==> config.mk <==
export PLATFORM = asap7
export DESIGN_NAME = pipeline_hazard_ctrl
export DESIGN_NICKNAME = d
export VERILOG_FILES = /design/src/rtl/pipeline_pkg.sv /design/src/rtl/hazard_shadow_pipe.sv /design/src/rtl/pipeline_hazard_ctrl.sv
export SDC_FILE = /design/constraint.sdc
export NUM_CORES = 1
export LEC_CHECK = 0
export ABC_AREA = 1
export BUFFER_PORTS_ARGS = -buffer_cell BUFx2_ASAP7_75t_R
export CAP_MARGIN = 20
export CORE_AREA = 1 1 11.4 11.6
export CORNER = BC
export CTS_CLUSTER_DIAMETER = 40
export DETAILED_ROUTE_END_ITERATION = 16
export DIE_AREA = 0 0 12.4 12.6
export PLACE_DENSITY = 0.72
export REMOVE_ABC_BUFFERS = 1
export SLEW_MARGIN = 40
export SYNTH_ARGS = -nofsm -noshare
export SYNTH_HDL_FRONTEND = slang
export SYNTH_SLANG_ARGS = --single-unit
==> constraint.sdc <==
# times in ps, capacitances in fF
create_clock -name clk -period 271 [get_ports clk]
set_clock_uncertainty 5 [all_clocks]
set_input_delay 27.1 -clock clk [delete_from_list [all_inputs] [get_ports clk]]
set_output_delay 27.1 -clock clk [all_outputs]
set_load 5 [all_outputs]
==> src/rtl/pipeline_pkg.sv <==
// Shared types and defaults for the pipeline hazard/forwarding controller.
package pipeline_pkg;

    // Upper bound on ADDR_W. The shadow struct lives in the package, so it
    // cannot take the module's width as a parameter. Narrower addresses are
    // zero-extended into this field.
    localparam int RD_MAX_W       = 8;

    localparam int DEF_DEPTH      = 3;
    localparam int DEF_LOAD_READY = 2;

    // A forwarding select of 0 means "read the register file".
    localparam int FWD_REGFILE    = 0;

    typedef struct packed {
        logic                valid;
        logic                reg_write;
        logic                mem_read;
        logic [RD_MAX_W-1:0] rd;
    } shadow_entry_t;

    localparam int ENTRY_W = $bits(shadow_entry_t);

endpackage

==> src/rtl/hazard_shadow_pipe.sv <==
// DEPTH-entry shift register of destination tags for in-flight instructions.
// Entry 0 is EX. The back end never stalls, so the register shifts on every
// edge and the oldest entry retires.
module hazard_shadow_pipe
    import pipeline_pkg::*;
#(
    parameter int DEPTH = DEF_DEPTH
) (
    input  logic                     clk,
    input  logic                     reset,
    input  logic                     i_ins_valid,
    input  shadow_entry_t            i_entry,
    output logic [DEPTH*ENTRY_W-1:0] o_entries
);

    logic [DEPTH*ENTRY_W-1:0] r_pipe;
    shadow_entry_t            w_in;

    // A rejected issue (stall, flush or idle ID) enters the pipe as an invalid bubble.
    always_comb begin
        w_in = i_ins_valid ? i_entry : shadow_entry_t'('0);
    end

    // Shift toward older entries and insert the new tag at entry 0.
    always_ff @(posedge clk) begin
        if (reset) begin
            r_pipe <= '0;
        end else begin
            r_pipe <= {r_pipe[(DEPTH-1)*ENTRY_W-1:0], w_in};
        end
    end

    assign o_entries = r_pipe;

endmodule

==> src/rtl/pipeline_hazard_ctrl.sv <==
// Hazard and forwarding controller. It generates the load-use stall, the
// branch flush and the registered EX operand selects from a shadow pipeline
// of destination tags.
module pipeline_hazard_ctrl
    import pipeline_pkg::*;
#(
    parameter int ADDR_W     = 5,
    parameter int DEPTH      = DEF_DEPTH,
    parameter int LOAD_READY = DEF_LOAD_READY,
    parameter int CNT_W      = 16,
    parameter int SEL_W      = $clog2(DEPTH)
) (
    input  logic              clk,
    input  logic              reset,
    input  logic              id_valid,
    input  logic [ADDR_W-1:0] id_rs,
    input  logic [ADDR_W-1:0] id_rt,
    input  logic              id_uses_rs,
    input  logic              id_uses_rt,
    input  logic              id_reg_write,
    input  logic              id_mem_read,
    input  logic [ADDR_W-1:0] id_rd,
    input  logic              ex_branch_taken,
    output logic              stall,
    output logic              bubble,
    output logic              flush,
    output logic [SEL_W-1:0]  fwd_sel_rs,
    output logic [SEL_W-1:0]  fwd_sel_rt,
    output logic [CNT_W-1:0]  stall_cnt,
    output logic [CNT_W-1:0]  flush_cnt
);

    logic [DEPTH*ENTRY_W-1:0] w_entries;
    shadow_entry_t            w_id_entry;
    logic                     w_issue;
    logic                     w_lu;
    logic                     w_flush;
    logic [SEL_W:0]           w_m_rs;
    logic [SEL_W:0]           w_m_rt;
    logic [SEL_W-1:0]         r_fwd_rs;
    logic [SEL_W-1:0]         r_fwd_rt;
    logic [CNT_W-1:0]         r_stall_cnt;
    logic [CNT_W-1:0]         r_flush_cnt;

    // Returns {load_use, select} for one source. The scan runs from oldest to
    // youngest, so the youngest matching producer overwrites older ones. A
    // match in the last entry selects the register file, which already sees
    // that write through.
    function automatic logic [SEL_W:0] match_src(
        input logic [RD_MAX_W-1:0]      src,
        input logic                     uses,
        input logic [DEPTH*ENTRY_W-1:0] ents
    );
        shadow_entry_t    e;
        logic             lu;
        logic [SEL_W-1:0] sel;
        lu  = 1'b0;
        sel = SEL_W'(FWD_REGFILE);
        for (int j = DEPTH - 1; j >= 0; j--) begin
            e = ents[j*ENTRY_W +: ENTRY_W];
            if (uses && e.valid && e.reg_write && (e.rd != '0) && (e.rd == src)) begin
                lu  = e.mem_read && ((j + 1) < LOAD_READY);
                sel = ((j + 1) <= (DEPTH - 1)) ? SEL_W'(j + 1) : SEL_W'(FWD_REGFILE);
            end
        end
        return {lu, sel};
    endfunction

    // Hazard detection. Reset masks every combinational output. A flush
    // overrides a stall so that the PC loads the branch target.
    always_comb begin
        w_m_rs  = match_src(RD_MAX_W'(id_rs), id_uses_rs, w_entries);
        w_m_rt  = match_src(RD_MAX_W'(id_rt), id_uses_rt, w_entries);
        w_flush = ex_branch_taken & ~reset;
        w_lu    = id_valid & (w_m_rs[SEL_W] | w_m_rt[SEL_W]) & ~reset;
        stall   = w_lu & ~w_flush;
        bubble  = w_lu | w_flush;
        flush   = w_flush;
        w_issue = id_valid & ~bubble;
        w_id_entry = '{valid:     1'b1,
                       reg_write: id_reg_write,
                       mem_read:  id_mem_read,
                       rd:        RD_MAX_W'(id_rd)};
    end

    hazard_shadow_pipe #(
        .DEPTH (DEPTH)
    ) u_shadow (
        .clk         (clk),
        .reset       (reset),
        .i_ins_valid (w_issue),
        .i_entry     (w_id_entry),
        .o_entries   (w_entries)
    );

    // Operand selects follow the instruction into EX. They are 0 for a bubble or an idle slot.
    always_ff @(posedge clk) begin
        if (reset || !w_issue) begin
            r_fwd_rs <= '0;
            r_fwd_rt <= '0;
        end else begin
            r_fwd_rs <= w_m_rs[SEL_W-1:0];
            r_fwd_rt <= w_m_rt[SEL_W-1:0];
        end
    end

    // Saturating debug counters for stall and flush cycles.
    always_ff @(posedge clk) begin
        if (reset) begin
            r_stall_cnt <= '0;
            r_flush_cnt <= '0;
        end else begin
            if (stall && (r_stall_cnt != '1)) r_stall_cnt <= r_stall_cnt + CNT_W'(1);
            if (flush && (r_flush_cnt != '1)) r_flush_cnt <= r_flush_cnt + CNT_W'(1);
        end
    end

    assign fwd_sel_rs = r_fwd_rs;
    assign fwd_sel_rt = r_fwd_rt;
    assign stall_cnt  = r_stall_cnt;
    assign flush_cnt  = r_flush_cnt;

endmodule

==> flow_summary.json, run 1 <==
{
  "final_layout_size_suffix_gt1_share_pct": 31.5,
  "worstPathRequired_ps": 239,
  "vias": 3345,
  "grt_pass1_vias": 3415,
  "min_from": "id_reg_write",
  "clk_pin_slew_worst_paths_ps": 33,
  "die_height_um": 12.6,
  "port_buffers": 61,
  "yosys_warnings": 1,
  "wl_m2_um": 374,
  "hold_viol": 0,
  "fill_cells": 597,
  "final-seq-area_sq_um": 14.9,
  "whs_path_depth": 4,
  "clkLatencyLatePin_ps": 43,
  "ys_async_sr_fraction_pct": 0,
  "drcViolationCount": 0,
  "ant_nets": 0,
  "max_freq_mhz": 3940,
  "cts_buffers": 5,
  "ir_drop_uv": 3850,
  "p_sw_share_pct": 26.9,
  "outcome": "complete, no violations",
  "wl_per_cell_um": 1.62,
  "worst_pin_slew_ps": 104,
  "fin_crit_sh_pct": 93.7,
  "track_usage_pct": 7.36,
  "finalSetupViolCount": 0,
  "start_util_pct": 49.3,
  "relSlewSlack_pct": 67.6,
  "synth_top_area_share_pct": 28.4,
  "fin_nets": 506,
  "p_comb_share_pct": 15.0,
  "synthDistinctLibCells": 37,
  "rr_worst_depth": 8,
  "p_int_mw": 0.381,
  "cts_root_buf": "BUFx2",
  "firstDrtPassIters": 2,
  "holdPathEnd": "u_shadow.o_entries[9]$_SDFF_PP0_",
  "worstPathArrival_ps": 222,
  "cp-start-kind": "register",
  "rr_endpoint": "stall_cnt[14]$_SDFFE_PP0P_",
  "end_kind": "output pin",
  "placed_area_sq_um": 57.5,
  "post-place-cells": 536,
  "report.final.slew_viol_count": 0,
  "ys.flop_type": "DFFHQNx1",
  "switchingPower_mw": 0.140,
  "syn_inst": 409,
  "std_cell_rows": 38,
  "cts_tree": "built",
  "globalplace.congestion": 0.549,
  "viasPerCell": 5.98,
  "grt_overflow_total": 0,
  "hold_path_class": "input port to register",
  "io-pin-count": 62,
  "p_per_area_nw_per_um2": 8770,
  "synth_seq_area_share_pct": 28.4,
  "crit_fanout": 7,
  "finish.instance_area_sq_um": 59.5,
  "die_width_um": 12.4,
  "multiInputGateArea_sq_um": 32.3,
  "seqPwrFrac_pct": 56.1,
  "reg2reg_from": "stall_cnt[0]$_SDFFE_PP0P_",
  "clkPwrFrac_pct": 28.9,
  "path_class": "register to output pin",
  "synth.ff_latch_count": 51,
  "wirelength_um": 907,
  "netlist_area_sq_um": 52.4,
  "finalCriticalPeriod_ps": 254,
  "grt_pass1_wl_mm": 1.52,
  "n_antenna_cell": 0,
  "detailed_place_hpwl_um": 714,
  "synthTopCellsByCount": "NOR2x1, NAND2x1, INVx1",
  "cts_max_path_buffers": 2,
  "synth_area_per_cell_sq_um": 0.128,
  "core_sq_um": 106,
  "syn_to_final_growth_pct": 13.5,
  "yosysMostFrequentCell": "NOR2x1",
  "h-tree-depth": 2,
  "grt_max_degree": 33,
  "synthTopCellsByArea": "DFFHQNx1, NOR2x1, NAND2x1",
  "route.m3.wl_um": 437,
  "rsz0062_at_grt": "no",
  "wl_m4_um": 69,
  "die_area_sq_um": 156,
  "cts.sinks": 51,
  "drt_iter0_markers": 32,
  "drv_cap": 0,
  "rrSetupSlack_ps": 30,
  "yosysTopAreaCell": "DFFHQNx1",
  "final_cells": 559,
  "leakagePower_nw": 36.8
}
-- cell type report --
class	count	share of cell area (%)
Inverter	61	4.85
Sequential cell	51	25.1
Clock buffer	7	1.20
Timing Repair Buffer	84	10.9
Multi-Input combinational cell	280	54.2
Tap cell	76	3.72
-- worst max-delay path: stages (launching register included) --
cell,delay (ps)
DFFHQNx2,62
XNOR2x1,23
NOR2x1,13
NAND2x1,11
NOR2x1,12
OAI21x1,21
NOR2x2,14
BUFx2,22
-- how the worst max path moves through the flow --
stage,from,to,slack (ps)
after floorplan,stall_cnt[0]$_SDFFE_PP0P_,stall_cnt[0]$_SDFFE_PP0P_,-3
after global placement,u_shadow.o_entries[3]$_SDFF_PP0_,stall_cnt[0]$_SDFFE_PP0P_,34
after detailed placement,u_shadow.o_entries[3]$_SDFF_PP0_,stall_cnt[0]$_SDFFE_PP0P_,31
after CTS,u_shadow.o_entries[2]$_SDFF_PP0_,stall,15
after global routing,u_shadow.o_entries[3]$_SDFF_PP0_,stall,6
final,u_shadow.o_entries[2]$_SDFF_PP0_,stall,17
-- power groups by stage --
stage / Combinational [mW] / Clock (mW) / Sequential (mW)
finish: 0.0782 / 0.151 / 0.293
global route: 0.0817 / 0.162 / 0.293
CTS: 0.0783 / 0.154 / 0.293
detailed placement: 0.0736 / 0 / 0.304
global placement: 0.0734 / 0 / 0.304
floorplan: 0.0503 / 0 / 0.303
-- cells in the final DEF, fill, tap and decap left out, drive strengths merged --
| cell type | count |
|---|---|
| OR5 | 1 |
| DFFHQN | 51 |
| OR2 | 1 |
| OAI22 | 2 |
| OR3 | 3 |
| NAND3 | 25 |
| AND2 | 2 |
| AND3 | 1 |
| OAI21 | 27 |
| AND4 | 1 |
| INV | 61 |
| NAND2 | 60 |
| AND5 | 1 |
| OR4 | 3 |
| OA21 | 4 |
| AOI21 | 30 |
| AO22 | 2 |
| NOR3 | 5 |
| XOR2 | 27 |
| XNOR2 | 9 |
| AO32 | 1 |
| AO21 | 6 |
| BUF | 91 |
| NOR2 | 69 |
-- flip-flops by register name, summed over array words and instances (netlist names) --
register	cells
fwd_sel_rs	2
fwd_sel_rt	2
flush_cnt	16
u_shadow.o_entries	15
stall_cnt	16
-- per-layer routing --
metal  up-vias  track usage [%]  part of all wire [%]
M1        1410                -                     -
M2        1773             16.7                    41
M3         129             14.9                    48
M4          33             2.38                   7.6
M5           0             1.89                   2.9
M6           0                0                     0
M7           -                0                     0
-- per-stage QoR --
step / hold slack, ps / power, mW / setup TNS, ps / util, % / setup WS [ps]
2_1_floorplan: 16.8 / 0.354 / -46.7 / - / -3.16
6_report: 2.04 / 0.522 / 0 / 55.9 / 16.9
3_5_place_dp: 31.6 / 0.377 / 0 / 54.0 / 31.1
4_1_cts: 0.703 / 0.525 / 0 / 55.9 / 15.4
5_1_grt: 0.245 / 0.537 / 0 / 55.9 / 5.55
3_3_place_gp: 31.1 / 0.377 / 0 / 54.0 / 33.7
-- logic make-up (layout without fill, tap and decap cells) --
| logic type | count (synthesis) | in the layout | share of synthesized area [%] |
|---|---|---|---|
| DFF | 51 | 51 | 28.4 |
| and+or+nand+nor | 172 | 172 | 34.6 |
| AOI/OAI and AO/OA | 72 | 72 | 15.7 |
| buffers and inverters | 78 | 152 | 10.1 |
| xor gates and xnor gates | 36 | 36 | 11.2 |
-- repair_timing --
action                     in CTS  in global routing
setup endpoints to repair       1                  0
hold buffers                    9                  1
setup buffers                   6                  0
resized for setup               5                  0
hold endpoints to repair        7                  1
(Power assumes the default switching activity.)
==> inputs of run 2 (changes only) <==
--- a/config.mk
+++ b/config.mk
@@ -8,13 +8,14 @@
 export ABC_AREA = 1
 export BUFFER_PORTS_ARGS = -buffer_cell BUFx2_ASAP7_75t_R
 export CAP_MARGIN = 20
-export CORE_AREA = 1 1 11.4 11.6
+export CORE_AREA = 1 1 14.4 9.3
 export CORNER = BC
 export CTS_CLUSTER_DIAMETER = 40
 export DETAILED_ROUTE_END_ITERATION = 16
-export DIE_AREA = 0 0 12.4 12.6
+export DIE_AREA = 0 0 15.4 10.3
 export PLACE_DENSITY = 0.72
 export REMOVE_ABC_BUFFERS = 1
+export SETUP_SLACK_MARGIN = 20.0
 export SLEW_MARGIN = 40
 export SYNTH_ARGS = -nofsm -noshare
 export SYNTH_HDL_FRONTEND = slang
==> flow_summary.json, run 2 (synthesis gave the netlist of run 1 again) <==
{
  "ant_nets": 0,
  "std_cell_rows": 30,
  "io-pin-count": 62,
  "p_per_area_nw_per_um2": 8920,
  "final_cells": 550,
  "clkPwrFrac_pct": 29.7,
  "final_cell_mix": "BUFx2, NOR2x1, NAND2x1, INVx1, DFFHQNx1",
  "viasPerCell": 6.28,
  "post-place-cells": 517,
  "wl_m4_um": 70,
  "path_class": "register to output pin",
  "report.final.slew_viol_count": 0,
  "fin_crit_sh_pct": 91.3,
  "end_kind": "output pin",
  "whs_path_depth": 4,
  "final_common_cell": "BUFx2",
  "firstDrtPassIters": 3,
  "track_usage_pct": 7.24,
  "syn_to_final_growth_pct": 14.0,
  "hold_viol": 0,
  "cts_root_buf": "BUFx4",
  "cp-start-kind": "register",
  "switchingPower_mw": 0.141,
  "p_sw_share_pct": 26.5,
  "core_sq_um": 108,
  "grt_max_degree": 33,
  "relSlewSlack_pct": 63.2,
  "leakagePower_nw": 37.8,
  "clkLatencyLatePin_ps": 45,
  "finalCriticalPeriod_ps": 247,
  "grt_pass1_vias": 3281,
  "rr_worst_depth": 8,
  "vias": 3455,
  "die_area_sq_um": 159,
  "rsz0062_at_grt": "yes",
  "h-tree-depth": 2,
  "drcViolationCount": 0,
  "final.setup.worst_slack_ps": 23.6,
  "n_antenna_cell": 0,
  "worst_pin_slew_ps": 118,
  "cts_tree": "built",
  "fill_cells": 589,
  "crit_fanout": 7,
  "start_util_pct": 48.5,
  "clk_pin_slew_worst_paths_ps": 20,
  "drv_cap": 0,
  "cts_buffers": 5,
  "cts.sinks": 51,
  "rrSetupSlack_ps": 36,
  "hold_path_class": "input port to register",
  "wl_m2_um": 407,
  "cts_max_path_buffers": 2,
  "holdPathEnd": "u_shadow.o_entries[8]$_SDFF_PP0_",
  "reg2reg_from": "flush_cnt[0]$_SDFFE_PP0P_",
  "seqPwrFrac_pct": 54.8,
  "route.m3.wl_um": 408,
  "die_width_um": 15.4,
  "final_layout_size_suffix_gt1_share_pct": 32.9,
  "port_buffers": 61,
  "ir_drop_uv": 2700,
  "min_from": "id_mem_read",
  "globalplace.congestion": 0.545,
  "max_freq_mhz": 4040,
  "p_comb_share_pct": 15.6,
  "worstPathArrival_ps": 215,
  "wl_per_cell_um": 1.68,
  "die_height_um": 10.3,
  "fin_nets": 512,
  "finalSetupViolCount": 0,
  "outcome": "complete, no violations",
  "worstPathRequired_ps": 239,
  "drt_iter0_markers": 43,
  "detailed_place_hpwl_um": 719,
  "p_int_mw": 0.392,
  "rr_endpoint": "flush_cnt[9]$_SDFFE_PP0P_",
  "wirelength_um": 923,
  "grt_overflow_total": 0,
  "place_ws_ps": 28.5,
  "grt_pass1_wl_mm": 1.50
}
==> run 2: cell types whose count changed in the layout (fill, tap and decap cells not counted), sizes merged <==
cell / change
BUF: +7
==> run 2: power groups by stage <==
stage	logic, mW	registers, mW	clock network, mW
final	0.0829	0.292	0.158
after global routing	0.0864	0.292	0.168
after CTS	0.0804	0.292	0.162
after detailed placement	0.0734	0.304	0
after global placement	0.0729	0.304	0
after floorplan	0.0503	0.303	0
==> run 2: stage by stage <==
step	power, mW	utilization, %	hold WS (ps)	TNS (ps)	cell area, sq um
CTS	0.534	54.6	0.0490	0	59.0
finish	0.533	55.3	1.36	0	59.7
global placement	0.377	52.3	31.2	0	56.6
global route	0.546	55.3	0.625	0	59.7
detailed placement	0.377	52.3	31.1	0	56.6
floorplan	0.354	-	16.8	-46.7	50.0
==> run 2: cell type report <==
type	instances	area, sq um	area share (%)
clock buffers	8	0.816	1.37
inverters	61	2.90	4.86
multi-input cells	280	32.3	54.0
flip-flops and latches	51	14.9	25.0
well taps	60	1.75	2.93
repair buffers	90	7.07	11.8
==> run 2: metal layers <==
layer,up-vias,share of wire [%],track usage (%)
M1,1422,-,-
M2,1839,44,17.7
M3,149,44,13.0
M4,45,7.6,2.22
M5,0,4.0,2.48
M6,0,0,0
M7,-,0,0
==> run 2: worst max-delay path by stage <==
stage / slack [ps] / start / endpoint / cells past startpoint
2_1_floorplan: -3 / stall_cnt[0]$_SDFFE_PP0P_ / stall_cnt[0]$_SDFFE_PP0P_ / 8
3_3_place_gp: 31 / u_shadow.o_entries[2]$_SDFF_PP0_ / stall_cnt[3]$_SDFFE_PP0P_ / 9
3_5_place_dp: 29 / stall_cnt[0]$_SDFFE_PP0P_ / stall_cnt[2]$_SDFFE_PP0P_ / 8
4_1_cts: 20 / u_shadow.o_entries[3]$_SDFF_PP0_ / stall / 8
5_1_grt: 16 / u_shadow.o_entries[1]$_SDFF_PP0_ / stall / 7
6_report: 24 / u_shadow.o_entries[1]$_SDFF_PP0_ / stall / 7
==> run 2: worst max-delay path, stage by stage (launching register included) <==
cell,delay [ps]
DFFHQNx2,60
XNOR2x1,23
NOR2x1,12
NAND2x1,10
NOR2x1,13
OAI21x1,21
NOR2x2,11
BUFx3,18
==> run 2: timing repair <==
action,in CTS,in global routing
gates cloned,0,0
endpoints found under the hold margin,7,0
hold buffers,8,0
gates resized for setup,6,5
setup buffers,10,7
pin swaps,1,3
endpoints found under the setup margin,2,3
==> inputs of run 3 (changes only) <==
--- a/config.mk
+++ b/config.mk
@@ -5,15 +5,15 @@
 export SDC_FILE = /design/constraint.sdc
 export NUM_CORES = 1
 export LEC_CHECK = 0
-export ABC_AREA = 1
-export BUFFER_PORTS_ARGS = -buffer_cell BUFx2_ASAP7_75t_R
+export ABC_AREA = 0
 export CAP_MARGIN = 20
-export CORE_AREA = 1 1 14.4 9.3
+export CORE_AREA = 1 1 11.3 8.5
 export CORNER = BC
 export CTS_CLUSTER_DIAMETER = 40
 export DETAILED_ROUTE_END_ITERATION = 16
-export DIE_AREA = 0 0 15.4 10.3
-export PLACE_DENSITY = 0.72
+export DIE_AREA = 0 0 12.3 9.5
+export DONT_BUFFER_PORTS = 1
+export PLACE_DENSITY = 0.66
 export REMOVE_ABC_BUFFERS = 1
 export SETUP_SLACK_MARGIN = 20.0
 export SLEW_MARGIN = 40
==> flow_summary.json, run 3 <==
{
  "syn_inst": 279,
  "postLayoutCoreUtil_pct": 56.7,
  "cts_tree": "built",
  "max_freq_mhz": 3740,
  "core_sq_um": 74.8,
  "worstPathRequired_ps": 239,
  "hold_viol": 0,
  "viasPerCell": 6.80,
  "cts_root_buf": "BUFx2",
  "grt_overflow_total": 0,
  "synthTopCellsByCount": "DFFHQNx1, INVx1, AND3x1",
  "netlist_area_sq_um": 36.4,
  "synth_seq_area_share_pct": 40.9,
  "path_class": "register to output pin",
  "synth_top_area_share_pct": 40.9,
  "rsz0062_at_grt": "yes",
  "syn_to_final_growth_pct": 16.5,
  "final_layout_size_suffix_gt1_share_pct": 39.1,
  "clk_pin_slew_worst_paths_ps": 36,
  "cts.sinks": 51,
  "drcViolationCount": 0,
  "worst_pin_slew_ps": 63.4,
  "n_antenna_cell": 0,
  "worstPathArrival_ps": 235,
  "outcome": "complete, no violations",
  "crit_path_end": "bubble",
  "finalSetupViolCount": 0,
  "grt_pass1_vias": 2346,
  "die_area_sq_um": 117,
  "yosys_warnings": 1,
  "track_usage_pct": 7.50,
  "cp-start-kind": "register",
  "final_common_cell": "DFFHQNx1",
  "fin_crit_sh_pct": 98.7,
  "ys_async_sr_fraction_pct": 0,
  "p_per_area_nw_per_um2": 12200,
  "synth.ff_latch_count": 51,
  "relSlewSlack_pct": 80.2,
  "h-tree-depth": 2,
  "leakagePower_nw": 27.7,
  "crit_path_start": "u_shadow.o_entries[0]$_SDFF_PP0_",
  "report.final.slew_viol_count": 0,
  "ir_drop_uv": 6090,
  "final_cell_mix": "DFFHQNx1, INVx1, BUFx2, BUFx3, AND3x1",
  "ant_nets": 0,
  "rr_endpoint": "u_shadow.o_entries[3]$_SDFF_PP0_",
  "yosysMostFrequentCell": "DFFHQNx1",
  "crit_fanout": 4,
  "port_buffers": 0,
  "yosysTopAreaCell": "DFFHQNx1",
  "detailed_place_hpwl_um": 534,
  "finalCriticalPeriod_ps": 267,
  "grt_pass1_wl_mm": 1.10,
  "std_cell_rows": 27,
  "rr_worst_depth": 8,
  "hold_path_class": "input port to register",
  "die_height_um": 9.50,
  "vias": 2590,
  "post-place-cells": 331,
  "power_mw": 0.516,
  "whs_ps": 2.07,
  "die_width_um": 12.3,
  "cts_buffers": 5,
  "ys.flop_type": "DFFHQNx1",
  "synthDistinctLibCells": 30,
  "start_util_pct": 48.6,
  "drv_cap": 0,
  "synth_area_per_cell_sq_um": 0.130,
  "fin_nets": 349,
  "clkLatencyLatePin_ps": 44,
  "synthTopCellsByArea": "DFFHQNx1, XNOR2x2, INVx1",
  "final.setup.tns_ps": 0,
  "wirelength_um": 710,
  "globalplace.congestion": 0.587,
  "wl_per_cell_um": 1.86,
  "cts_max_path_buffers": 2,
  "drt_iter0_markers": 33,
  "reg2reg_from": "u_shadow.o_entries[0]$_SDFF_PP0_",
  "final_cells": 381,
  "grt_max_degree": 18,
  "io-pin-count": 62,
  "end_kind": "output pin",
  "rrSetupSlack_ps": 21,
  "firstDrtPassIters": 4
}
-- run 3: cell count changes after synthesis, sizes merged, moves of 15 or more --
cell / previous run / this run
NOR2: 69 / 14
AOI21: 30 / 0
OAI21: 27 / 12
XOR2: 27 / 10
OR4: 3 / 18
NAND3: 25 / 1
AND3: 1 / 18
NAND2: 60 / 12
-- run 3: worst max-delay path: stages (launching register included) --
cell	delay (ps)
DFFHQNx1	52
XNOR2x2	29
OR4x1	25
OR4x2	36
AND2x4	19
OA21x2	19
INVx3	10
-- run 3: cell type report --
class	instances	area (sq um)
fillers	385	32.4
multi-input cells	173	19.0
flip-flops and latches	51	14.9
repair buffers	48	3.78
inverters	47	2.10
well taps	54	1.57
clock buffers	7	0.919
clock inverters	1	0.102
-- run 3: cell families (layout without fill, tap and decap cells) --
family / after synthesis / count (layout) / synth area share [%]
AO/OA/AOI/OAI: 33 / 33 / 10.5
AND/OR/NAND/NOR: 115 / 115 / 30.2
XOR/XNOR: 25 / 25 / 11.1
flip-flops: 51 / 51 / 40.9
buffers and inverters: 55 / 103 / 7.37
-- run 3: repair_timing --
action / CTS / global route
resized for setup: 8 / 0
hold endpoints to repair: 23 / 1
pin swaps: 8 / 0
hold buffers: 28 / 1
setup buffers: 11 / 2
endpoints found under the setup margin: 2 / 10
-- run 3: metal layers --
layer  wire length, um  global-route usage (%)  up-vias
M7                   0                       0        -
M6                   0                       0        0
M5                  45                    3.15        0
M4                  76                    3.29       45
M3                 283                    12.5      154
M2                 304                    18.0     1364
M1                   -                       -     1027
-- run 3: worst min path at each step --
stage / startpoint / end / slack [ps] / cells after the start
finish: ex_branch_taken / flush_cnt[15]$_SDFFE_PP0P_ / 2 / 3
global route: ex_branch_taken / flush_cnt[15]$_SDFFE_PP0P_ / 1 / 3
CTS: id_mem_read / u_shadow.o_entries[8]$_SDFF_PP0_ / 0.5 / 3
detailed placement: reset / u_shadow.o_entries[12]$_SDFF_PP0_ / 19 / 1
global placement: reset / u_shadow.o_entries[12]$_SDFF_PP0_ / 19 / 1
floorplan: reset / u_shadow.o_entries[11]$_SDFF_PP0_ / 17 / 1
-- run 3: power breakdown --
group / internal [mW] / switching, mW
Clock: 0.0870 / 0.0966
Sequential: 0.285 / 0.00244
Combinational: 0.0254 / 0.0191
-- run 3: stage by stage --
step                cell area [sq um]  worst slack [ps]
floorplan                        35.8              24.5
global placement                 37.9              25.2
detailed placement               37.9              21.9
CTS                              42.1              4.55
global route                     42.4             -3.37
finish                           42.4              3.62
